`config.mk`:
```
export PLATFORM = asap7
export DESIGN_NAME = trigger_engine_flat
export DESIGN_NICKNAME = d
export VERILOG_FILES = /design/src/rtl/trigger_engine_if.sv /design/src/rtl/trigger_engine.sv /design/src/flat_wrapper.sv
export SDC_FILE = /design/constraint.sdc
export NUM_CORES = 1
export LEC_CHECK = 0
export ABC_CLOCK_PERIOD_IN_PS = 540
export BUFFER_PORTS_ARGS = -buffer_cell BUFx4_ASAP7_75t_R
export CAP_MARGIN = 20
export CELL_PAD_IN_SITES_DETAIL_PLACEMENT = 0
export CELL_PAD_IN_SITES_GLOBAL_PLACEMENT = 1
export CORE_MARGIN = 1.2
export CORE_UTILIZATION = 42
export CORNER = TC
export DETAILED_ROUTE_END_ITERATION = 12
export PLACE_DENSITY_LB_ADDON = 0.1
export SKIP_CTS_REPAIR_TIMING = 1
export SKIP_LAST_GASP = 1
export SYNTH_ARGS = -nofsm -noshare
export SYNTH_HDL_FRONTEND = slang
export SYNTH_SLANG_ARGS = --single-unit
```
`constraint.sdc`:
```
# times in ps, capacitances in fF
create_clock -name Mclk -period 540 [get_ports Mclk]
set_clock_uncertainty 15 [all_clocks]
set_input_delay 135 -clock Mclk [delete_from_list [all_inputs] [get_ports Mclk]]
set_output_delay 135 -clock Mclk [all_outputs]
set_load 1 [all_outputs]
```
`src/rtl/trigger_engine_if.sv`:
```
// trigger_engine_if: control, configuration, sample and status bundle of the trigger engine.
// master: capture controller (drives Arm..Dig, observes Start/State/Trig_Lat); slave: engine.
interface trigger_engine_if #(
   parameter int N_ACH = 2,
   parameter int DW    = 8,
   parameter int N_DCH = 2,
   parameter int CW    = 32
);
   logic                   Arm;
   logic                   Force;
   logic                   Sampled;
   logic [3:0]             Trig_Src;
   logic [2:0]             Trig_Type;
   logic [DW-1:0]          Vthreshold;
   logic [CW-1:0]          XTthreshold;
   logic [CW-1:0]          Holdoff;
   logic [N_ACH*DW-1:0]    Ana;
   logic [N_DCH-1:0]       Dig;
   logic                   Start;
   logic [1:0]             State;
   logic [CW-1:0]          Trig_Lat;

   modport master (
      output Arm, Force, Sampled, Trig_Src, Trig_Type,
      output Vthreshold, XTthreshold, Holdoff, Ana, Dig,
      input  Start, State, Trig_Lat
   );

   modport slave (
      input  Arm, Force, Sampled, Trig_Src, Trig_Type,
      input  Vthreshold, XTthreshold, Holdoff, Ana, Dig,
      output Start, State, Trig_Lat
   );
endinterface

```
`src/rtl/trigger_engine.sv`:
```
// trigger_engine: arm/pretrig/armed/trig sequencer with edge (hysteresis), level and
// pulse-width conditions over N_ACH analog and N_DCH digital channels, plus holdoff.
// Ports: Mclk clock; Reset sync active-high; bus (slave) carries Arm, Force, Sampled,
// Trig_Src, Trig_Type, Vthreshold, XTthreshold, Holdoff, Ana, Dig in and Start, State,
// Trig_Lat out. Samples are registered once, so a qualifying sample captured at edge n
// shows up as State=TRIG/Start=1 after edge n+1.
module trigger_engine #(
   parameter int N_ACH = 2,
   parameter int DW    = 8,
   parameter int N_DCH = 2,
   parameter int CW    = 32,
   parameter int HYST  = 12
) (
   input  logic                Mclk,
   input  logic                Reset,
   trigger_engine_if.slave     bus
);

   typedef enum logic [1:0] {
      IDLE    = 2'd0,
      PRETRIG = 2'd1,
      ARMED   = 2'd2,
      TRIG    = 2'd3
   } state_e;

   localparam logic [DW:0] HYST_W = (DW+1)'(HYST);
   localparam logic [DW:0] DMAX   = {1'b0, {DW{1'b1}}};

   state_e              state_q, state_d;
   logic                start_q, start_d;
   logic [CW-1:0]       lat_q, lat_d;
   logic [CW-1:0]       hcnt_q, hcnt_d;
   logic [CW-1:0]       pcnt_q, pcnt_d;
   logic                lo_q, lo_d;
   logic                hi_q, hi_d;
   logic                seen_q, seen_d;
   logic [N_ACH*DW-1:0] ana_q;
   logic [N_DCH-1:0]    dig_q;
   logic [N_DCH-1:0]    dprev_q;
   logic [N_ACH-1:0]    abit_q, abit_d;

   logic [DW:0]         vth_w, vsum, vh_w, vl_w;
   logic [DW-1:0]       x;
   logic                src_ana, src_dig, src_ok;
   logic                bit_c, bit_p, tr;
   logic                x_gt, x_lt;
   logic                pos_c, neg_c, lvl_l, lvl_h;
   logic [CW:0]         pw;
   logic                p_lt;
   logic                cond_c;

   // Saturated hysteresis band around the live threshold.
   always_comb begin
      vth_w = {1'b0, bus.Vthreshold};
      vsum  = vth_w + HYST_W;
      vh_w  = (vsum > DMAX) ? DMAX : vsum;
      vl_w  = (vth_w >= HYST_W) ? (vth_w - HYST_W) : '0;
   end

   // Digitised analog bits; an exact threshold hit keeps the previous bit.
   always_comb begin
      abit_d = abit_q;
      for (int k = 0; k < N_ACH; k++) begin
         if (ana_q[k*DW +: DW] > bus.Vthreshold) begin
            abit_d[k] = 1'b1;
         end else if (ana_q[k*DW +: DW] < bus.Vthreshold) begin
            abit_d[k] = 1'b0;
         end
      end
   end

   // Channel select: current/previous bit and raw analog value.
   always_comb begin
      x       = '0;
      src_ana = 1'b0;
      src_dig = 1'b0;
      bit_c   = 1'b0;
      bit_p   = 1'b0;
      for (int k = 0; k < N_ACH; k++) begin
         if (bus.Trig_Src == 4'(k)) begin
            src_ana = 1'b1;
            x       = ana_q[k*DW +: DW];
            bit_c   = abit_d[k];
            bit_p   = abit_q[k];
         end
      end
      for (int k = 0; k < N_DCH; k++) begin
         if (bus.Trig_Src == 4'(N_ACH + k)) begin
            src_dig = 1'b1;
            bit_c   = dig_q[k];
            bit_p   = dprev_q[k];
         end
      end
   end

   // Trigger condition on the registered sample.
   always_comb begin
      src_ok = src_ana | src_dig;
      x_gt   = x > bus.Vthreshold;
      x_lt   = x < bus.Vthreshold;
      tr     = bit_c ^ bit_p;
      pos_c  = src_ana ? (lo_q & x_gt) : (bit_c & ~bit_p);
      neg_c  = src_ana ? (hi_q & x_lt) : (~bit_c & bit_p);
      lvl_l  = src_ana ? x_lt : ~bit_c;
      lvl_h  = src_ana ? x_gt : bit_c;
      // Completed pulse is pcnt+1 cycles long; extra bit avoids wrap.
      pw     = {1'b0, pcnt_q} + (CW+1)'(1);
      p_lt   = pw < {1'b0, bus.XTthreshold};
      cond_c = 1'b0;
      case (bus.Trig_Type)
         3'd0: cond_c = neg_c;
         3'd1: cond_c = pos_c;
         3'd2: cond_c = lvl_l;
         3'd3: cond_c = lvl_h;
         3'd4: cond_c = tr & seen_q &  bit_c &  p_lt;
         3'd5: cond_c = tr & seen_q &  bit_c & ~p_lt;
         3'd6: cond_c = tr & seen_q & ~bit_c &  p_lt;
         3'd7: cond_c = tr & seen_q & ~bit_c & ~p_lt;
      endcase
      cond_c = cond_c & src_ok;
   end

   // Next state, counters and flags.
   always_comb begin
      state_d = state_q;
      lat_d   = lat_q;
      hcnt_d  = hcnt_q;
      pcnt_d  = pcnt_q;
      lo_d    = lo_q;
      hi_d    = hi_q;
      seen_d  = seen_q;
      unique case (state_q)
         IDLE: begin
            if (bus.Arm) begin
               state_d = PRETRIG;
               hcnt_d  = '0;
            end
         end
         PRETRIG: begin
            if (bus.Arm) begin
               hcnt_d = '0;
            end else if (bus.Force) begin
               state_d = TRIG;
            end else begin
               if (bus.Sampled && (hcnt_q >= bus.Holdoff)) begin
                  state_d = ARMED;
               end
               if (hcnt_q != '1) begin
                  hcnt_d = hcnt_q + CW'(1);
               end
            end
         end
         ARMED: begin
            if (bus.Arm) begin
               state_d = PRETRIG;
               hcnt_d  = '0;
            end else begin
               if (lat_q != '1) begin
                  lat_d = lat_q + CW'(1);
               end
               if (src_ana && ({1'b0, x} < vl_w)) begin
                  lo_d = 1'b1;
               end
               if (src_ana && ({1'b0, x} > vh_w)) begin
                  hi_d = 1'b1;
               end
               if (src_ok) begin
                  if (tr) begin
                     seen_d = 1'b1;
                     pcnt_d = '0;
                  end else if (pcnt_q != '1) begin
                     pcnt_d = pcnt_q + CW'(1);
                  end
               end
               if (cond_c || bus.Force) begin
                  state_d = TRIG;
               end
            end
         end
         TRIG: begin
            if (bus.Arm) begin
               state_d = PRETRIG;
               hcnt_d  = '0;
            end
         end
      endcase
      // Fresh history on every entry into ARMED.
      if ((state_d == ARMED) && (state_q != ARMED)) begin
         lo_d   = 1'b0;
         hi_d   = 1'b0;
         seen_d = 1'b0;
         pcnt_d = '0;
         lat_d  = '0;
      end
      start_d = (state_d == TRIG);
   end

   always_ff @(posedge Mclk) begin
      if (Reset) begin
         state_q <= IDLE;
         start_q <= 1'b0;
         lat_q   <= '0;
         hcnt_q  <= '0;
         pcnt_q  <= '0;
         lo_q    <= 1'b0;
         hi_q    <= 1'b0;
         seen_q  <= 1'b0;
         ana_q   <= '0;
         dig_q   <= '0;
         dprev_q <= '0;
         abit_q  <= '0;
      end else begin
         state_q <= state_d;
         start_q <= start_d;
         lat_q   <= lat_d;
         hcnt_q  <= hcnt_d;
         pcnt_q  <= pcnt_d;
         lo_q    <= lo_d;
         hi_q    <= hi_d;
         seen_q  <= seen_d;
         ana_q   <= bus.Ana;
         dig_q   <= bus.Dig;
         dprev_q <= dig_q;
         abit_q  <= abit_d;
      end
   end

   assign bus.Start    = start_q;
   assign bus.State    = state_q;
   assign bus.Trig_Lat = lat_q;

endmodule

```
`src/flat_wrapper.sv`:
```
// flat-port wrapper written by rule: the top's interface ports become plain ports
module trigger_engine_flat 
#(
   parameter int N_ACH = 2,
   parameter int DW    = 8,
   parameter int N_DCH = 2,
   parameter int CW    = 32,
   parameter int HYST  = 12
)
  (Mclk, Reset, bus_Arm, bus_Force, bus_Sampled, bus_Trig_Src, bus_Trig_Type, bus_Vthreshold, bus_XTthreshold, bus_Holdoff, bus_Ana, bus_Dig, bus_Start, bus_State, bus_Trig_Lat);
  trigger_engine_if #(.N_ACH(N_ACH), .DW(DW), .N_DCH(N_DCH), .CW(CW)) bus_i ();
  input  logic Mclk;
  input  logic Reset;
  input wire logic [$bits(bus_i.Arm)-1:0] bus_Arm;
  input wire logic [$bits(bus_i.Force)-1:0] bus_Force;
  input wire logic [$bits(bus_i.Sampled)-1:0] bus_Sampled;
  input wire logic [$bits(bus_i.Trig_Src)-1:0] bus_Trig_Src;
  input wire logic [$bits(bus_i.Trig_Type)-1:0] bus_Trig_Type;
  input wire logic [$bits(bus_i.Vthreshold)-1:0] bus_Vthreshold;
  input wire logic [$bits(bus_i.XTthreshold)-1:0] bus_XTthreshold;
  input wire logic [$bits(bus_i.Holdoff)-1:0] bus_Holdoff;
  input wire logic [$bits(bus_i.Ana)-1:0] bus_Ana;
  input wire logic [$bits(bus_i.Dig)-1:0] bus_Dig;
  output wire logic [$bits(bus_i.Start)-1:0] bus_Start;
  output wire logic [$bits(bus_i.State)-1:0] bus_State;
  output wire logic [$bits(bus_i.Trig_Lat)-1:0] bus_Trig_Lat;
  assign bus_i.Arm = bus_Arm;
  assign bus_i.Force = bus_Force;
  assign bus_i.Sampled = bus_Sampled;
  assign bus_i.Trig_Src = bus_Trig_Src;
  assign bus_i.Trig_Type = bus_Trig_Type;
  assign bus_i.Vthreshold = bus_Vthreshold;
  assign bus_i.XTthreshold = bus_XTthreshold;
  assign bus_i.Holdoff = bus_Holdoff;
  assign bus_i.Ana = bus_Ana;
  assign bus_i.Dig = bus_Dig;
  assign bus_Start = bus_i.Start;
  assign bus_State = bus_i.State;
  assign bus_Trig_Lat = bus_i.Trig_Lat;
  trigger_engine #(.N_ACH(N_ACH), .DW(DW), .N_DCH(N_DCH), .CW(CW), .HYST(HYST)) u_core (.Mclk(Mclk), .Reset(Reset), .bus(bus_i));
endmodule
```
`asap7_excerpts/config.mk`:
```
# From asap7/config.mk (excerpt)
# The design's config.mk overrides what is set with ?=.
export DONT_USE_CELLS          = *x1p*_ASAP7* *xp*_ASAP7*
export DONT_USE_CELLS          += SDF* ICG*
export IO_PLACER_H             ?= M4
export IO_PLACER_V             ?= M5
export PLACE_DENSITY ?= 0.60
export MIN_ROUTING_LAYER       ?= M2
export MIN_CLK_ROUTING_LAYER   ?= M4
export MAX_ROUTING_LAYER       ?= M7
```
`asap7_excerpts/tech.lef`:
```
# From asap7/lef/asap7_tech_1x_201209.lef (excerpt)
LAYER M2
  TYPE ROUTING ;
  DIRECTION HORIZONTAL ;
  WIDTH 0.018 ;
  PITCH 0.045 0.036 ;
END M2
LAYER M3
  TYPE ROUTING ;
  DIRECTION VERTICAL ;
  PITCH 0.036 ;
  WIDTH 0.018 ;
END M3
LAYER M4
  TYPE ROUTING ;
  DIRECTION HORIZONTAL ;
  PITCH 0.048 ;
  WIDTH 0.024 ;
END M4
LAYER M5
  TYPE ROUTING ;
  DIRECTION VERTICAL ;
  PITCH 0.048 ;
  WIDTH 0.024 ;
END M5
LAYER M6
  TYPE ROUTING ;
  DIRECTION HORIZONTAL ;
  PITCH 0.064 ;
  WIDTH 0.032 ;
END M6
LAYER M7
  TYPE ROUTING ;
  DIRECTION VERTICAL ;
  PITCH 0.064 ;
  WIDTH 0.032 ;
  TYPE ROUTING ;
  DIRECTION VERTICAL ;
END M7
# From asap7/lef/asap7sc7p5t_28_R_1x_220121a.lef (excerpt)
SITE asap7sc7p5t
  CLASS CORE ;
  SIZE 0.054 BY 0.270 ;
END asap7sc7p5t
```
`asap7_excerpts/setRC.tcl`:
```
# From asap7/setRC.tcl (excerpt)
# Resistance in kohm and capacitance in fF, per um of wire. Final timing uses extracted values instead.
set_layer_rc -layer M2 -resistance 4.62311E-02 -capacitance 1.84542E-01
set_layer_rc -layer M3 -resistance 3.63251E-02 -capacitance 1.53955E-01
set_layer_rc -layer M4 -resistance 2.03083E-02 -capacitance 1.89434E-01
set_layer_rc -layer M5 -resistance 1.93005E-02 -capacitance 1.71593E-01
set_layer_rc -layer M6 -resistance 1.18619E-02 -capacitance 1.76146E-01
set_layer_rc -layer M7 -resistance 1.25311E-02 -capacitance 1.47030E-01
set_wire_rc -signal -resistance 3.23151E-02 -capacitance 1.73323E-01
set_wire_rc -clock -resistance 5.13971E-02 -capacitance 1.44549E-01
```
`asap7_excerpts/cells.lib`:
```
/* Parts of the Liberty data used for synthesis and timing (excerpt, values as in the source).
   Cells: for some kinds of gate, the type with the most total area after synthesis of the first
   run. Some cells of the worst setup path after synthesis of the first run are included. Some of
   that path's arcs have their delay table, with only the index points near the path's slews and
   loads. Of an arc's conditions, only those that set its delay on the path are kept. Further tables
   are examples, with their first few index points only. Units and nominal conditions, the same in
   each file, are given once. Everything else is left out. */
/* asap7/lib/NLDM/asap7sc7p5t_AO_RVT_TT_nldm_211120.lib.gz */
library (asap7sc7p5t_AO_RVT_TT_nldm_211120) {
  delay_model : table_lookup;
  capacitive_load_unit (1,ff);
  leakage_power_unit : "1pW";
  time_unit : "1ps";
  voltage_unit : "1V";
  nom_temperature : 25;
  nom_voltage : 0.7;
  operating_conditions (PVT_0P7V_25C) {
    process : 1;
    temperature : 25;
    voltage : 0.7;
  }
  lu_table_template (delay_template_7x7_x1) {
    variable_1 : input_net_transition;
    variable_2 : total_output_net_capacitance;
  }
  cell (AO21x1_ASAP7_75t_R) {
    area : 0.08748;
    pin (Y) {
      direction : output;
      function : "(A1 * A2) + (B)";
      timing () {
        related_pin : "B";
        timing_sense : positive_unate;
        timing_type : combinational;
        when : "(!A1 * A2)";
        cell_rise (delay_template_7x7_x1) {
          index_1 ("20, 40");
          index_2 ("0.72, 1.44");
          values ( \
            "18.483, 21.5831", \
            "22.6296, 25.7789" \
          );
        }
      }
    }
    pin (A1) {
      direction : input;
      capacitance : 0.556025;
      rise_capacitance : 0.556025;
      fall_capacitance : 0.547479;
    }
    pin (A2) {
      direction : input;
      capacitance : 0.57002;
      rise_capacitance : 0.57002;
      fall_capacitance : 0.56961;
    }
    pin (B) {
      direction : input;
      capacitance : 0.570737;
      rise_capacitance : 0.56451;
      fall_capacitance : 0.570737;
    }
  }
}
/* asap7/lib/NLDM/asap7sc7p5t_INVBUF_RVT_TT_nldm_220122.lib.gz */
library (asap7sc7p5t_INVBUF_RVT_TT_nldm_211120) {
  lu_table_template (delay_template_7x7_x1) {
    variable_1 : input_net_transition;
    variable_2 : total_output_net_capacitance;
  }
  cell (BUFx2_ASAP7_75t_R) {
    area : 0.0729;
    pin (Y) {
      direction : output;
      function : "A";
      timing () {
        related_pin : "A";
        timing_sense : positive_unate;
        timing_type : combinational;
        cell_rise (delay_template_7x7_x1) {
          index_1 ("5, 10, 20, 40");
          index_2 ("2.88, 5.76, 11.52");
          values ( \
            "20.4947, 26.5415, 38.1179", \
            "22.2233, 28.3809, 39.8884", \
            "25.515, 31.5351, 43.0399", \
            "31.04, 37.1229, 48.6769" \
          );
        }
      }
    }
    pin (A) {
      direction : input;
      capacitance : 0.534279;
      rise_capacitance : 0.534279;
      fall_capacitance : 0.53423;
    }
  }
}
/* asap7/lib/NLDM/asap7sc7p5t_OA_RVT_TT_nldm_211120.lib.gz */
library (asap7sc7p5t_OA_RVT_TT_nldm_211120) {
  lu_table_template (delay_template_7x7_x1) {
    variable_1 : input_net_transition;
    variable_2 : total_output_net_capacitance;
  }
  cell (OA21x2_ASAP7_75t_R) {
    area : 0.10206;
    leakage_power () {
      value : 177.822;
    }
    pin (Y) {
      direction : output;
      function : "(A1 * B) + (A2 * B)";
    }
    pin (A1) {
      direction : input;
      capacitance : 0.554684;
      rise_capacitance : 0.547145;
      fall_capacitance : 0.554684;
    }
    pin (A2) {
      direction : input;
      capacitance : 0.584891;
      rise_capacitance : 0.583924;
      fall_capacitance : 0.584891;
    }
    pin (B) {
      direction : input;
      capacitance : 0.572654;
      rise_capacitance : 0.572654;
      fall_capacitance : 0.565111;
    }
  }
  cell (OAI21x1_ASAP7_75t_R) {
    area : 0.11664;
    pin (Y) {
      direction : output;
      function : "(!A1 * !A2) + (!B)";
      timing () {
        related_pin : "A1";
        timing_sense : negative_unate;
        timing_type : combinational;
        cell_rise (delay_template_7x7_x1) {
          index_1 ("20, 40");
          index_2 ("1.44, 2.88, 5.76");
          values ( \
            "18.023, 23.7343, 34.8714", \
            "23.4895, 30.292, 41.7025" \
          );
        }
      }
    }
    pin (A1) {
      direction : input;
      capacitance : 1.1124;
      rise_capacitance : 1.1124;
      fall_capacitance : 1.09705;
    }
    pin (A2) {
      direction : input;
      capacitance : 0.952497;
      rise_capacitance : 0.952497;
      fall_capacitance : 0.952422;
    }
    pin (B) {
      direction : input;
      capacitance : 1.25069;
      rise_capacitance : 1.24855;
      fall_capacitance : 1.25069;
    }
  }
}
/* asap7/lib/NLDM/asap7sc7p5t_SEQ_RVT_TT_nldm_220123.lib */
library (asap7sc7p5t_SEQ_RVT_TT_nldm_220123) {
  power_lut_template (passive_power_template_7x1) {
    variable_1 : input_transition_time;
  }
  cell (DFFHQNx1_ASAP7_75t_R) {
    area : 0.2916;
    leakage_power () {
      value : 229.737;
    }
    pin (QN) {
      direction : output;
      function : "IQN";
    }
    pin (CLK) {
      direction : input;
      capacitance : 0.474736;
      rise_capacitance : 0.474467;
      fall_capacitance : 0.474736;
      internal_power () {
        when : "(!D * !QN)";
        fall_power (passive_power_template_7x1) {
          index_1 ("5, 10");
          values ( \
            "0.573837, 0.570405" \
          );
        }
      }
    }
    pin (D) {
      direction : input;
      capacitance : 0.558822;
      rise_capacitance : 0.558822;
      fall_capacitance : 0.555706;
    }
    ff (IQN,IQNN) {
      clocked_on : "CLK";
      next_state : "!D";
    }
  }
}
/* asap7/lib/NLDM/asap7sc7p5t_SIMPLE_RVT_TT_nldm_211120.lib.gz */
library (asap7sc7p5t_SIMPLE_RVT_TT_nldm_211120) {
  lu_table_template (delay_template_7x7_x1) {
    variable_1 : input_net_transition;
    variable_2 : total_output_net_capacitance;
  }
  power_lut_template (power_template_7x7_x1) {
    variable_1 : input_transition_time;
    variable_2 : total_output_net_capacitance;
  }
  cell (AND2x2_ASAP7_75t_R) {
    area : 0.08748;
    leakage_power () {
      value : 149.786;
    }
    pin (Y) {
      direction : output;
      function : "(A * B)";
      timing () {
        related_pin : "B";
        timing_sense : positive_unate;
        timing_type : combinational;
        cell_rise (delay_template_7x7_x1) {
          index_1 ("5, 10");
          index_2 ("1.44, 2.88");
          values ( \
            "19.3874, 22.9997", \
            "21.042, 24.6474" \
          );
        }
      }
      internal_power () {
        related_pin : "B";
        rise_power (power_template_7x7_x1) {
          index_1 ("5, 10, 20");
          index_2 ("1.44, 2.88, 5.76");
          values ( \
            "0.175097, 0.183024, 0.191141", \
            "0.171715, 0.179555, 0.187858", \
            "0.165623, 0.170173, 0.177414" \
          );
        }
      }
    }
    pin (A) {
      direction : input;
      capacitance : 0.483326;
      rise_capacitance : 0.483326;
      fall_capacitance : 0.470103;
    }
    pin (B) {
      direction : input;
      capacitance : 0.526322;
      rise_capacitance : 0.526025;
      fall_capacitance : 0.526322;
    }
  }
  cell (NAND3x1_ASAP7_75t_R) {
    area : 0.16038;
    pin (Y) {
      direction : output;
      function : "(!A) + (!B) + (!C)";
      timing () {
        related_pin : "B";
        timing_sense : negative_unate;
        timing_type : combinational;
        cell_rise (delay_template_7x7_x1) {
          index_1 ("10, 20, 40, 80");
          index_2 ("0.72, 1.44");
          values ( \
            "13.9522, 16.9927", \
            "17.5412, 20.597", \
            "23.6048, 27.4735", \
            "32.4495, 37.5574" \
          );
        }
      }
    }
    pin (A) {
      direction : input;
      capacitance : 1.29358;
      rise_capacitance : 1.29249;
      fall_capacitance : 1.29358;
    }
    pin (B) {
      direction : input;
      capacitance : 1.26033;
      rise_capacitance : 1.26033;
      fall_capacitance : 1.20717;
    }
    pin (C) {
      direction : input;
      capacitance : 1.208;
      rise_capacitance : 1.208;
      fall_capacitance : 1.14982;
    }
  }
  cell (OR3x1_ASAP7_75t_R) {
    area : 0.08748;
    leakage_power () {
      value : 98.7865;
    }
    pin (Y) {
      direction : output;
      function : "(A) + (B) + (C)";
    }
    pin (A) {
      direction : input;
      capacitance : 0.591509;
      rise_capacitance : 0.591509;
      fall_capacitance : 0.589412;
    }
    pin (B) {
      direction : input;
      capacitance : 0.553062;
      rise_capacitance : 0.541743;
      fall_capacitance : 0.553062;
    }
    pin (C) {
      direction : input;
      capacitance : 0.553348;
      rise_capacitance : 0.540973;
      fall_capacitance : 0.553348;
    }
  }
  cell (OR5x1_ASAP7_75t_R) {
    area : 0.11664;
    pin (Y) {
      direction : output;
      function : "(A) + (B) + (C) + (D) + (E)";
      timing () {
        related_pin : "D";
        timing_sense : positive_unate;
        timing_type : combinational;
        cell_fall (delay_template_7x7_x1) {
          index_1 ("5, 10, 20, 40");
          index_2 ("1.44, 2.88");
          values ( \
            "49.2115, 56.4954", \
            "50.3696, 57.6235", \
            "52.3726, 59.6515", \
            "55.9351, 63.1926" \
          );
        }
      }
    }
    pin (A) {
      direction : input;
      capacitance : 0.516661;
      rise_capacitance : 0.516661;
      fall_capacitance : 0.515297;
    }
    pin (B) {
      direction : input;
      capacitance : 0.469667;
      rise_capacitance : 0.458156;
      fall_capacitance : 0.469667;
    }
    pin (C) {
      direction : input;
      capacitance : 0.468006;
      rise_capacitance : 0.456165;
      fall_capacitance : 0.468006;
    }
    pin (D) {
      direction : input;
      capacitance : 0.468636;
      rise_capacitance : 0.457041;
      fall_capacitance : 0.468636;
    }
    pin (E) {
      direction : input;
      capacitance : 0.505944;
      rise_capacitance : 0.493509;
      fall_capacitance : 0.505944;
    }
  }
  cell (XNOR2x2_ASAP7_75t_R) {
    area : 0.16038;
    leakage_power () {
      value : 236.537;
    }
    pin (Y) {
      direction : output;
      function : "(A * B) + (!A * !B)";
      timing () {
        related_pin : "B";
        timing_sense : negative_unate;
        timing_type : combinational;
        when : "!A";
        cell_fall (delay_template_7x7_x1) {
          index_1 ("10, 20, 40");
          index_2 ("1.44, 2.88, 5.76");
          values ( \
            "35.6131, 39.2336, 45.1802", \
            "38.2382, 41.883, 47.8217", \
            "42.1618, 45.8018, 51.7357" \
          );
        }
      }
    }
    pin (A) {
      direction : input;
      capacitance : 0.972655;
      rise_capacitance : 0.968393;
      fall_capacitance : 0.972655;
    }
    pin (B) {
      direction : input;
      capacitance : 0.940348;
      rise_capacitance : 0.940348;
      fall_capacitance : 0.83577;
    }
  }
}
```
Cells and area after synthesis of the first run, for the excerpt's cell types
Instances and area: DFFHQNx1 (count 124, total area 36.158 um^2); AND2x2 (count 88, total area 7.698 um^2); OA21x2 (count 74, total area 7.552 um^2); XNOR2x2 (count 39, total area 6.255 um^2); OR3x1 (count 70, total area 6.124 um^2); AO21x1 (count 63, total area 5.511 um^2); OAI21x1 (count 35, total area 4.082 um^2); BUFx2 (count 47, total area 3.426 um^2); OR5x1 (count 26, total area 3.033 um^2); NAND3x1 (count 5, total area 0.802 um^2); other types (36) (count 585, total area 57.401 um^2); all cells (count 1156, total area 138.043 um^2).

Worst setup path after synthesis of the first run, arc by arc
OpenSTA, ideal clock, no wires.

Path type: input to register. Input arrival: 135.0 ps.

Arcs: BUFx2 (arc A -> Y, transitions rise -> rise, slew at the input 0.0 ps, load 5.61 fF, arc delay 24.4 ps); XNOR2x2 (arc B -> Y, transitions rise -> fall, slew at the input 28.3 ps, load 0.55 fF, arc delay 37.6 ps); OR3x1 (arc C -> Y, transitions fall -> fall, slew at the input 9.2 ps, load 0.47 fF, arc delay 27.6 ps); OR5x1 (arc D -> Y, transitions fall -> fall, slew at the input 10.3 ps, load 2.20 fF, arc delay 54.2 ps); NAND3x1 (arc B -> Y, transitions fall -> rise, slew at the input 26.8 ps, load 0.52 fF, arc delay 18.7 ps); OA211x2 (arc A2 -> Y, transitions rise -> rise, slew at the input 24.7 ps, load 3.30 fF, arc delay 36.5 ps); XNOR2x2 (arc A -> Y, transitions rise -> fall, slew at the input 22.3 ps, load 1.09 fF, arc delay 38.2 ps); BUFx2 (arc A -> Y, transitions fall -> fall, slew at the input 10.9 ps, load 7.08 fF, arc delay 31.0 ps); OAI21x1 (arc A1 -> Y, transitions fall -> rise, slew at the input 27.9 ps, load 2.19 fF, arc delay 23.4 ps); BUFx2 (arc A -> Y, transitions rise -> rise, slew at the input 30.0 ps, load 5.44 fF, arc delay 33.6 ps); AO21x1 (arc B -> Y, transitions rise -> rise, slew at the input 27.8 ps, load 1.12 fF, arc delay 21.9 ps); AO21x1 (arc A2 -> Y, transitions rise -> rise, slew at the input 14.7 ps, load 0.53 fF, arc delay 18.8 ps); AND2x2 (arc B -> Y, transitions rise -> rise, slew at the input 9.5 ps, load 0.56 fF, arc delay 18.7 ps).

Data arrival time: 519.6 ps. Required time: 507.9 ps. Slack: -11.8 ps.

==> metrics.md, run 1 <==
| Metric | Value |
|---|---|
| Internal power | 0.512 mW |
| CTS Buf Count | 17 |
| Final Cycle Share | 95.3% |
| Synth Flop Type | DFFHQNx1 |
| DRT iter0 DRCs | between 300 and 400 |
| CP top delay family | simple AND/OR/NAND/NOR gates |
| R2R depth | 11 |
| H-tree depth | 4 |
| Yosys reg bits | about 120 |
| Worst Path Required | 599 ps |
| GRT Total Usage | under 10% |
| P per Cell Area | approximately 4200 nW/um^2 |
| Flop pwr share | between 40% and 50% |
| Multi-input gate area | about 93 sq um |
| Flop2flop setup slack | between 20 and 30 ps |
| Starting Density | between 40% and 50% |
| Hold Path End | u_core.dprev_q[1]$_SDFF_PP0_ |
| N_diodes | 0 |
| Post-synth ARST share | 0% |
| Sequential fraction of the synthesis area | between 20% and 30% |
| F_max | roughly 1.9 GHz |
| Die H | between 20 and 25 microns |
| Status | finished, final reports clean |
| Vias/cell | between 7 and 8 |
| P&R area growth vs syn | 19.1% |
| Full die area | roughly 420 sq um |
| WL per Instance | about 2.1 microns |
| Crit path largest cell delay | between 60 and 70 ps |
| CP endpoint kind | flop |
| Wire length on M2 | between 1 and 1.5 mm |
| Final Setup Violations | 0 |
| Ratio of cells with drive above 1 in the final layout | ~45% |
| RSZ-0062 raised after global routing | false |
| Post-route non-filler standard cell count | roughly 1500 |
| Synth warnings | 1 |
| PortBufs | between 100 and 150 |
| Crit path max fanout | 9 |
| Post-Syn Instances | about 1200 |
| Nets | 1430 |
| WL M4 | around 240 microns |
| Crit-path cells | OR5x2 > OR3x1 > OR3x2 > AND3x2 > OR5x1 > OR5x1 > OR2x2 > OA21x2 > AND3x1 > OR3x1 > OA211x2 |
| Chip width | approximately 21 microns |
| Placer Congestion | around 0.56 |
| CP Buf/Inv Count | 0 |
| First-pass GRT wire length | 4.92 mm |
| Max Root-Sink Buffers | 2 |
| Routed vias | 10919 |
| CTS tree | built |
| Syn_nets | ~1300 |
| Synthesized area per cell | about 0.12 sq um |
| Min cycle time layout | 515 ps |
| Worst R2R Start | u_core.pcnt_q[4]$_SDFFE_PP0P_ |
| Vias in the first global route | ~10000 |
| Maximum vdd ir drop | roughly 2.2 mV |
| R2R Path End | u_core.bus.State[0]$_SDFF_PP0_ |
| Setup ws final | 25.2 ps |
| Commonest non-fill, non-tap cells in the layout | BUFx4, DFFHQNx1, INVx1 |
| Skew-Pair Late Insertion Delay | 85 ps |
| Relative slew slack | a little over a third |
| Clk sinks | 124 |
| WHS | around 35 ps |
| Worst Hold Depth | 1 |
| WS Path Type | reg -> reg |
| Levels on crit path | 11 |
| Final hold vios | 0 |
| Number of fill cells in the layout | 1783 |
| I/O pins | about 140 |
| Max-slew violations | 0 |
| Clock share of power | 45.8% |
| Switching part of the total | about a quarter |
| HP Start | u_core.dig_q[1]$_SDFF_PP0_ |
| Worst setup slack after placement | -10.5 ps |
| Clock Pin Slew Worst Setup and Hold Paths | around 15 ps |
| Worst min-delay path class | reg -> reg |
| # DRC | 0 |
| DP Wirelength | about 2.4 mm |
| Max-capacitance violation count | 0 |
| Synthesized area | between 100 and 150 sq um |
| Crit path DAT | around 570 ps |
| Post-Place Cells | between 1000 and 1500 |
| Iteration count of the initial detailed-routing pass | 4 |
| Wirelength, routed | 3.08 mm |
| Crit path launch type | flop |
| Slowest CP cell | OR5x2 |
| P_leak | 164 nW |
| Root Buffer | BUFx4 |
| Grt ovf | 0 |
| M3 Wirelength | 1.49 mm |
| Largest net degree at the start of global routing | 31 |
| Psw | approximately 0.18 mW |
| Antenna Violating Nets Remaining | 0 |
| Unique cell type count in the Yosys netlist | between 40 and 50 |
| Core ar. | around 320 sq um |
| Cell row count | 66 |
| Worst Tran Pin Value | 207 ps |
| Commonest non-fill, non-tap cell in the layout | BUFx4 |
| Register area | 36.2 sq um |
| Combinational Power Share | between 10% and 20% |
## sequential cells by signal (all words and copies together), names as in the netlist
signal	count
u_core.bus.Trig_Lat	32
u_core.dig_q	2
u_core.hi_q	1
u_core.hcnt_q	32
u_core.ana_q	16
u_core.abit_q	2
u_core.dprev_q	2
u_core.bus.State	2
u_core.lo_q	1
u_core.bus.Start	1
u_core.seen_q	1
u_core.pcnt_q	32
## through the flow
step	total power [mW]	setup TNS, ps	instance area [sq um]	utilization (%)
floorplan	0.347	0	138	-
global placement	0.383	-15.7	158	49.2
detailed placement	0.383	-24.0	158	49.2
CTS	0.694	0	164	51.2
global route	0.708	0	164	51.2
finish	0.691	0	164	51.2
## worst max-delay path by stage
stage	from	to	slack, ps
after floorplan	bus_Trig_Src[1]	u_core.bus.State[0]$_SDFF_PP0_	0.5
after global placement	bus_Trig_Src[1]	u_core.bus.State[0]$_SDFF_PP0_	-8
after detailed placement	bus_Trig_Src[1]	u_core.bus.State[0]$_SDFF_PP0_	-10
after CTS	u_core.pcnt_q[4]$_SDFFE_PP0P_	u_core.bus.State[0]$_SDFF_PP0_	24
after global routing	u_core.pcnt_q[4]$_SDFFE_PP0P_	u_core.bus.Start$_SDFF_PP0_	11
final	u_core.pcnt_q[4]$_SDFFE_PP0P_	u_core.bus.State[0]$_SDFF_PP0_	25
## metal layers
layer	GRT usage [%]	up-vias
M4	2.96	91
M7	0	-
M5	2.34	2
M6	0	0
M3	17.7	431
M2	19.2	5914
M1	-	4481
## layout make-up
cell class / instances / area share, %
repair buffers: 210 / 12.7
clock buffers: 20 / 2.65
multi-input cells: 869 / 56.4
clock inverters: 12 / 1.10
well taps: 132 / 2.34
flip-flops and latches: 124 / 22.0
inverters: 106 / 2.82
## power groups by stage
stage	sequential (mW)	combinational, mW	clock [mW]
6_report	0.278	0.0965	0.316
2_1_floorplan	0.286	0.0609	0
4_1_cts	0.278	0.0968	0.319
3_5_place_dp	0.287	0.0966	0
5_1_grt	0.278	0.101	0.329
3_3_place_gp	0.287	0.0964	0
## cell usage after synthesis (all sizes together) (10+ instances only)
cell type    n  share of area [%]
NAND2       63                4.0
OR5         27                2.3
OA22        14                1.5
DFFHQN     124                 26
INV        106                3.4
XOR2        16                1.9
NOR2        48                3.0
AO221       10                1.1
OAI22       10                1.1
MAJ         16                1.5
AND4        11               0.81
AO22        15                1.4
AND2        88                5.6
XNOR2       39                4.5
AOI21       10               0.84
OR4         46                3.4
OA21        74                5.5
AND3        81                5.1
OA211       26                2.2
BUF         57                3.2
OAI21       35                3.0
AO21        63                4.0
OR2         57                3.6
OR3         71                4.5
## logic make-up after synthesis
group | share of synthesized area [%]
AND/OR/NAND/NOR | 33.9
adder cells (fa/ha/maj) | 1.52
buffers and inverters | 6.58
XOR/XNOR | 6.39
AO/OA/AOI/OAI | 25.4
flip-flops | 26.2
## worst reg2reg max path: cells and delay by family, from the launching register on
kind	cells	stage delay (ps)
compound gates	2	57
flops	1	53
simple gates	9	381
Power figures use the tool's default switching activity.
==> run 2, diff against run 1 <==
--- a/config.mk
+++ b/config.mk
@@ -5,14 +5,15 @@
 export SDC_FILE = /design/constraint.sdc
 export NUM_CORES = 1
 export LEC_CHECK = 0
-export ABC_CLOCK_PERIOD_IN_PS = 540
+export ABC_CLOCK_PERIOD_IN_PS = 610
 export BUFFER_PORTS_ARGS = -buffer_cell BUFx4_ASAP7_75t_R
 export CAP_MARGIN = 20
 export CELL_PAD_IN_SITES_DETAIL_PLACEMENT = 0
 export CELL_PAD_IN_SITES_GLOBAL_PLACEMENT = 1
 export CORE_MARGIN = 1.2
-export CORE_UTILIZATION = 42
+export CORE_UTILIZATION = 51
 export CORNER = TC
+export CTS_BUF_LIST = BUFx4_ASAP7_75t_R BUFx8_ASAP7_75t_R
 export DETAILED_ROUTE_END_ITERATION = 12
 export PLACE_DENSITY_LB_ADDON = 0.1
 export SKIP_CTS_REPAIR_TIMING = 1
==> constraint.sdc (replaced) <==
# times in ps, capacitances in fF
create_clock -name Mclk -period 610 [get_ports Mclk]
set_clock_uncertainty 15 [all_clocks]
set_input_delay 152.5 -clock Mclk [delete_from_list [all_inputs] [get_ports Mclk]]
set_output_delay 152.5 -clock Mclk [all_outputs]
set_load 1 [all_outputs]
==> metrics.md, run 2 (synthesized netlist as in run 1, its figures left out) <==
| Metric | Value |
|---|---|
| Wirelength, routed | 2.87 mm |
| Worst R2R Start | u_core.pcnt_q[4]$_SDFFE_PP0P_ |
| Worst min-delay path class | reg -> reg |
| Max Root-Sink Buffers | 2 |
| Clk sinks | about 120 |
| Tot Pwr | ~0.55 mW |
| N_diodes | 0 |
| CTS Buf Count | 17 |
| Crit path max fanout | 8 |
| Root Buffer | BUFx4 |
| M3 Wirelength | between 1 and 1.5 mm |
| Clock Pin Slew Worst Setup and Hold Paths | around 17 ps |
| Post-route non-filler standard cell count | 1411 |
| HP Start | u_core.dig_q[0]$_SDFF_PP0_ |
| Final Cycle Share | roughly nine tenths |
| Min cycle time layout | between 500 and 600 ps |
| Grt ovf | 0 |
| CP endpoint kind | flop |
| Full die area | between 300 and 400 sq um |
| P per Cell Area | 3470 nW/um^2 |
| Final hold vios | 0 |
| Wire length on M2 | 1.16 mm |
| Relative slew slack | 36.1% |
| WL per Instance | 2.03 microns |
| DRT iter0 DRCs | between 200 and 250 |
| Antenna Violating Nets Remaining | 0 |
| Worst setup slack after placement | about 26 ps |
| Largest net degree at the start of global routing | 48 |
| Status | finished, final reports clean |
| Vias in the first global route | approximately 10000 |
| Chip width | around 19 microns |
| # DRC | 0 |
| Max-slew violations | 0 |
| Crit path launch type | flop |
| Ratio of cells with drive above 1 in the final layout | 42.8% |
| Skew-Pair Late Insertion Delay | around 80 ps |
| RSZ-0062 raised after global routing | false |
| Crit path DAT | roughly 600 ps |
| Worst Tran Pin Value | between 200 and 250 ps |
| Nets | 1380 |
| Routed vias | 10615 |
| WL M4 | around 250 microns |
| Commonest non-fill, non-tap cell in the layout | BUFx4 |
| Commonest non-fill, non-tap cells in the layout | BUFx4, DFFHQNx1, INVx1 |
| P&R area growth vs syn | 14.5% |
| I/O pins | between 100 and 150 |
| Iteration count of the initial detailed-routing pass | 4 |
| F_max | 1.84 GHz |
| DP Wirelength | ~2.2 mm |
| Post-Place Cells | 1379 |
| Starting Density | 52.1% |
| Setup ws final | roughly 66 ps |
| WHS | 36.3 ps |
| GRT Total Usage | a little under a tenth |
| WS Path Type | reg -> reg |
| Die H | about 19 microns |
| Final setup TNS | 0 ps |
| First-pass GRT wire length | about 4.6 mm |
| Maximum vdd ir drop | 1.88 mV |
| P_leak | approximately 150 nW |
| Placer Congestion | around 0.59 |
| CTS tree | built |
| Max-capacitance violation count | 0 |
| PortBufs | about 140 |
| Worst Path Required | 667 ps |
| H-tree depth | 4 |
| Final Setup Violations | 0 |
| Core ar. | around 270 sq um |
| Vias/cell | around 7.5 |
| Cell row count | 60 |
| Crit path from | u_core.pcnt_q[4]$_SDFFE_PP0P_ |
run 2: worst paths after layout:
check,to,slack [ps],cells past startpoint
setup / recovery,u_core.bus.State[0]$_SDFF_PP0_,66,12
hold / removal,u_core.dprev_q[0]$_SDFF_PP0_,36,1
setup reg to reg,u_core.bus.State[0]$_SDFF_PP0_,66,12
hold reg to reg,u_core.dprev_q[0]$_SDFF_PP0_,36,1
run 2: worst max-delay path, cell delays in order, from the launching register on:
cell,delay [ps]
DFFHQNx1,66
OR5x2,75
BUFx3,35
OR4x1,61
OA21x2,34
AO221x1,35
OR3x1,30
OR4x2,49
OR2x2,26
OA21x2,26
AND3x1,18
OR3x1,31
OA211x2,32
run 2: metrics by stage:
| step | util, % | instance area [sq um] |
|---|---|---|
| 6_report | 59.6 | 158 |
| 5_1_grt | 59.6 | 158 |
| 4_1_cts | 59.6 | 158 |
| 3_5_place_dp | 57.8 | 153 |
| 3_3_place_gp | 57.8 | 153 |
| 2_1_floorplan | - | 138 |
run 2: layer usage:
layer | global-route usage [%] | part of all wire, % | vias to the layer above
M7 | 0 | 0 | -
M6 | 0 | 0 | 0
M5 | 2.69 | 3.3 | 0
M4 | 3.28 | 8.6 | 87
M3 | 19.0 | 48 | 463
M2 | 21.6 | 40 | 5684
M1 | - | - | 4381
run 2: cell type report:
cell class	instances	area, sq um
fillers	1486	107
multi-input cells	869	92.8
flip-flops and latches	124	36.2
repair buffers	160	16.2
inverters	106	4.64
well taps	120	3.50
clock buffers	18	3.08
clock inverters	14	1.78
run 2: report_power, final:
part	switching [mW]	internal [mW]	leakage, nW
Clock	0.112	0.110	5.84
Sequential	0.00254	0.243	27.3
Combinational	0.0361	0.0451	120
==> run 3, diff against run 2 <==
--- a/config.mk
+++ b/config.mk
@@ -5,17 +5,19 @@
 export SDC_FILE = /design/constraint.sdc
 export NUM_CORES = 1
 export LEC_CHECK = 0
+export ABC_AREA = 1
 export ABC_CLOCK_PERIOD_IN_PS = 610
 export BUFFER_PORTS_ARGS = -buffer_cell BUFx4_ASAP7_75t_R
 export CAP_MARGIN = 20
 export CELL_PAD_IN_SITES_DETAIL_PLACEMENT = 0
 export CELL_PAD_IN_SITES_GLOBAL_PLACEMENT = 1
+export CORE_ASPECT_RATIO = 2
 export CORE_MARGIN = 1.2
-export CORE_UTILIZATION = 51
+export CORE_UTILIZATION = 50
 export CORNER = TC
 export CTS_BUF_LIST = BUFx4_ASAP7_75t_R BUFx8_ASAP7_75t_R
 export DETAILED_ROUTE_END_ITERATION = 12
-export PLACE_DENSITY_LB_ADDON = 0.1
+export PLACE_DENSITY = 0.95
 export SKIP_CTS_REPAIR_TIMING = 1
 export SKIP_LAST_GASP = 1
 export SYNTH_ARGS = -nofsm -noshare
==> metrics.md, run 3 <==
| Metric | Value |
|---|---|
| Status | finished, final reports clean |
| RSZ-0062 raised after global routing | false |
| Ratio of cells with drive above 1 in the final layout | 28.0% |
| GRT Total Usage | under 10% |
| PortBufs | ~140 |
| Slowest CP cell | DFFHQNx1 |
| Commonest non-fill, non-tap cell in the layout | INVx1 |
| I/O pins | ~140 |
| Crit path max fanout | 9 |
| Cell row count | 88 |
| Synth Flop Type | DFFHQNx1 |
| CP endpoint kind | flop |
| Maximum vdd ir drop | between 1 and 1.5 mV |
| Post-route non-filler standard cell count | between 1500 and 2000 |
| First-pass GRT wire length | between 4 and 5 mm |
| Clock Pin Slew Worst Setup and Hold Paths | around 16 ps |
| F_max | roughly 1.9 GHz |
| Crit path launch type | flop |
| Max-slew violations | 0 |
| Starting Density | 50.8% |
| Sequential fraction of the synthesis area | ~25% |
| Commonest non-fill, non-tap cells in the layout | INVx1, NOR2x1, BUFx4 |
| Yosys reg bits | roughly 120 |
| Synthesized area per cell | 0.110 sq um |
| Crit-path cells | NOR2x2 > NAND2x1 > OR3x1 > NOR2x1 > AND3x1 > NAND2x1 > OR3x2 > NOR2x2 > INVx2 > OR4x1 > AOI21x1 > NOR2x2 > NAND2x2 > INVx3 > NAND2x1 > AND3x2 |
| Crit path largest cell delay | just under 70 ps |
| Worst Path Required | about 650 ps |
| Die H | approximately 26 microns |
| Final Setup Violations | 0 |
| Worst min-delay path class | reg -> reg |
| WHS | ~39 ps |
| Grt ovf | 0 |
| Top-count cell post-synth | INVx1 |
| CTS tree | built |
| Root Buffer | BUFx8 |
| DP Wirelength | 2.33 mm |
| Synth warnings | 1 |
| Post-Place Cells | about 1600 |
| Post-synth top cells | INVx1, NOR2x1, NAND2x1 |
| Finished Cell Area | 165 sq um |
| P per Cell Area | about 3200 nW/um^2 |
| Placer Congestion | 0.547 |
| Vias in the first global route | between 10000 and 15000 |
| Largest cells by area after synthesis | DFFHQNx1, NOR2x1, NAND2x1 |
| Final hold vios | 0 |
| Min cycle time layout | 536 ps |
| Relative slew slack | 61.3% |
| Wirelength, routed | 2.84 mm |
| Core ar. | approximately 280 sq um |
| Crit path DAT | between 500 and 600 ps |
| R2R depth | 16 |
| CTS Buf Count | 17 |
| Largest area contributor in the netlist | DFFHQNx1 |
| Iteration count of the initial detailed-routing pass | 4 |
| Nets | 1541 |
| H-tree depth | 4 |
| Worst Tran Pin Value | roughly 120 ps |
| Chip width | around 14 microns |
| Post-synth top area share | 25.2% |
| P_leak | 151 nW |
| Post-Syn Instances | 1305 |
| Antenna Violating Nets Remaining | 0 |
| Post-synth ARST share | 0% |
| Final setup TNS | 0 ps |
| WL per Instance | 1.75 microns |
| Vias/cell | ~6.6 |
| Skew-Pair Late Insertion Delay | between 60 and 70 ps |
| N_diodes | 0 |
| Synthesized area | 143 sq um |
| Unique cell type count in the Yosys netlist | 39 |
| Syn_nets | roughly 1400 |
| Max Root-Sink Buffers | 2 |
| Area post-placement | about 160 sq um |
| Largest net degree at the start of global routing | 50 |
| Routed vias | about 11000 |
| DRT iter0 DRCs | between 100 and 150 |
| WS Path Type | reg -> reg |
| Final Cycle Share | around 90% |
| Worst Hold Depth | 1 |
| Max-capacitance violation count | 0 |
| Clk sinks | around 120 |
| # DRC | 0 |
| Full die area | 379 sq um |
| P&R area growth vs syn | 15.2% |
| Tot Pwr | roughly 0.53 mW |
| Number of fill cells in the layout | between 1500 and 2000 |
## run 3: changes by cell type in the layout (fill, tap and decap cells not counted), moves of 34 or more
cell | previous run | this run
AOI21x1 | 10 | 53
OR4x1 | 45 | 7
NAND2x1 | 63 | 133
OR3x1 | 70 | 33
OR2x2 | 57 | 4
INVx1 | 106 | 226
NOR2x1 | 48 | 169
XNOR2x2 | 39 | 5
## run 3: layout make-up
class / instances / area [sq um] / share of cell area (%)
clock buffers: 17 / 2.97 / 1.80
flip-flops and latches: 124 / 36.2 / 21.9
well taps: 176 / 5.13 / 3.11
clock inverters: 12 / 0.933 / 0.565
multi-input cells: 915 / 94.5 / 57.2
repair buffers: 146 / 15.0 / 9.08
inverters: 235 / 10.4 / 6.32
## run 3: stage by stage
| step | setup slack [ps] | util (%) |
|---|---|---|
| floorplan | 39.1 | - |
| global placement | 19.2 | 57.1 |
| detailed placement | 6.66 | 57.1 |
| CTS | 78.5 | 58.5 |
| global route | 59.3 | 58.5 |
| finish | 74.4 | 58.5 |
## run 3: cell families (layout without fill, tap and decap cells)
kind of cell,after synthesis,in the layout,share of synthesized area (%)
AND/OR/NAND/NOR,576,576,37.8
AO/OA/AOI/OAI,299,299,23.6
buffers and inverters,266,410,8.89
flip-flops,124,124,25.2
XOR/XNOR,38,38,4.25
adder cells (fa/ha/maj),2,2,0.183
## run 3: metal layers
metal  track usage (%)  vias to the layer above  routed length, microns
M1                   -                     4502                       -
M2                19.5                     5721                    1090
M3                19.6                      470                    1440
M4                2.87                       56                     238
M5                2.29                        0                      63
M6                   0                        0                       0
M7                   0                        -                       0
## run 3: final timing paths
kind | start | endpoint | slack, ps
worst max-delay path | u_core.hcnt_q[1]$_SDFFE_PP0P_ | u_core.hcnt_q[25]$_SDFFE_PP0P_ | 74
worst min-delay path | u_core.dig_q[0]$_SDFF_PP0_ | u_core.dprev_q[0]$_SDFF_PP0_ | 39
worst max register to register | u_core.hcnt_q[1]$_SDFFE_PP0P_ | u_core.hcnt_q[25]$_SDFFE_PP0P_ | 74
worst min register to register | u_core.dig_q[0]$_SDFF_PP0_ | u_core.dprev_q[0]$_SDFF_PP0_ | 39
## run 3: power by group
part | total, mW | switching (mW) | leakage, nW | internal [mW]
registers | 0.247 | 0.00274 | 27.3 | 0.244
clock network | 0.201 | 0.0996 | 5.08 | 0.102
logic | 0.0819 | 0.0418 | 118 | 0.0400
## run 3: worst max-delay path: cells and delay by family (launching register included)
family / cells / cell delay (ps)
AOI/OAI and AO/OA: 1 / 51
buffers and inverters: 2 / 27
DFF: 1 / 69
and+or+nand+nor: 13 / 354
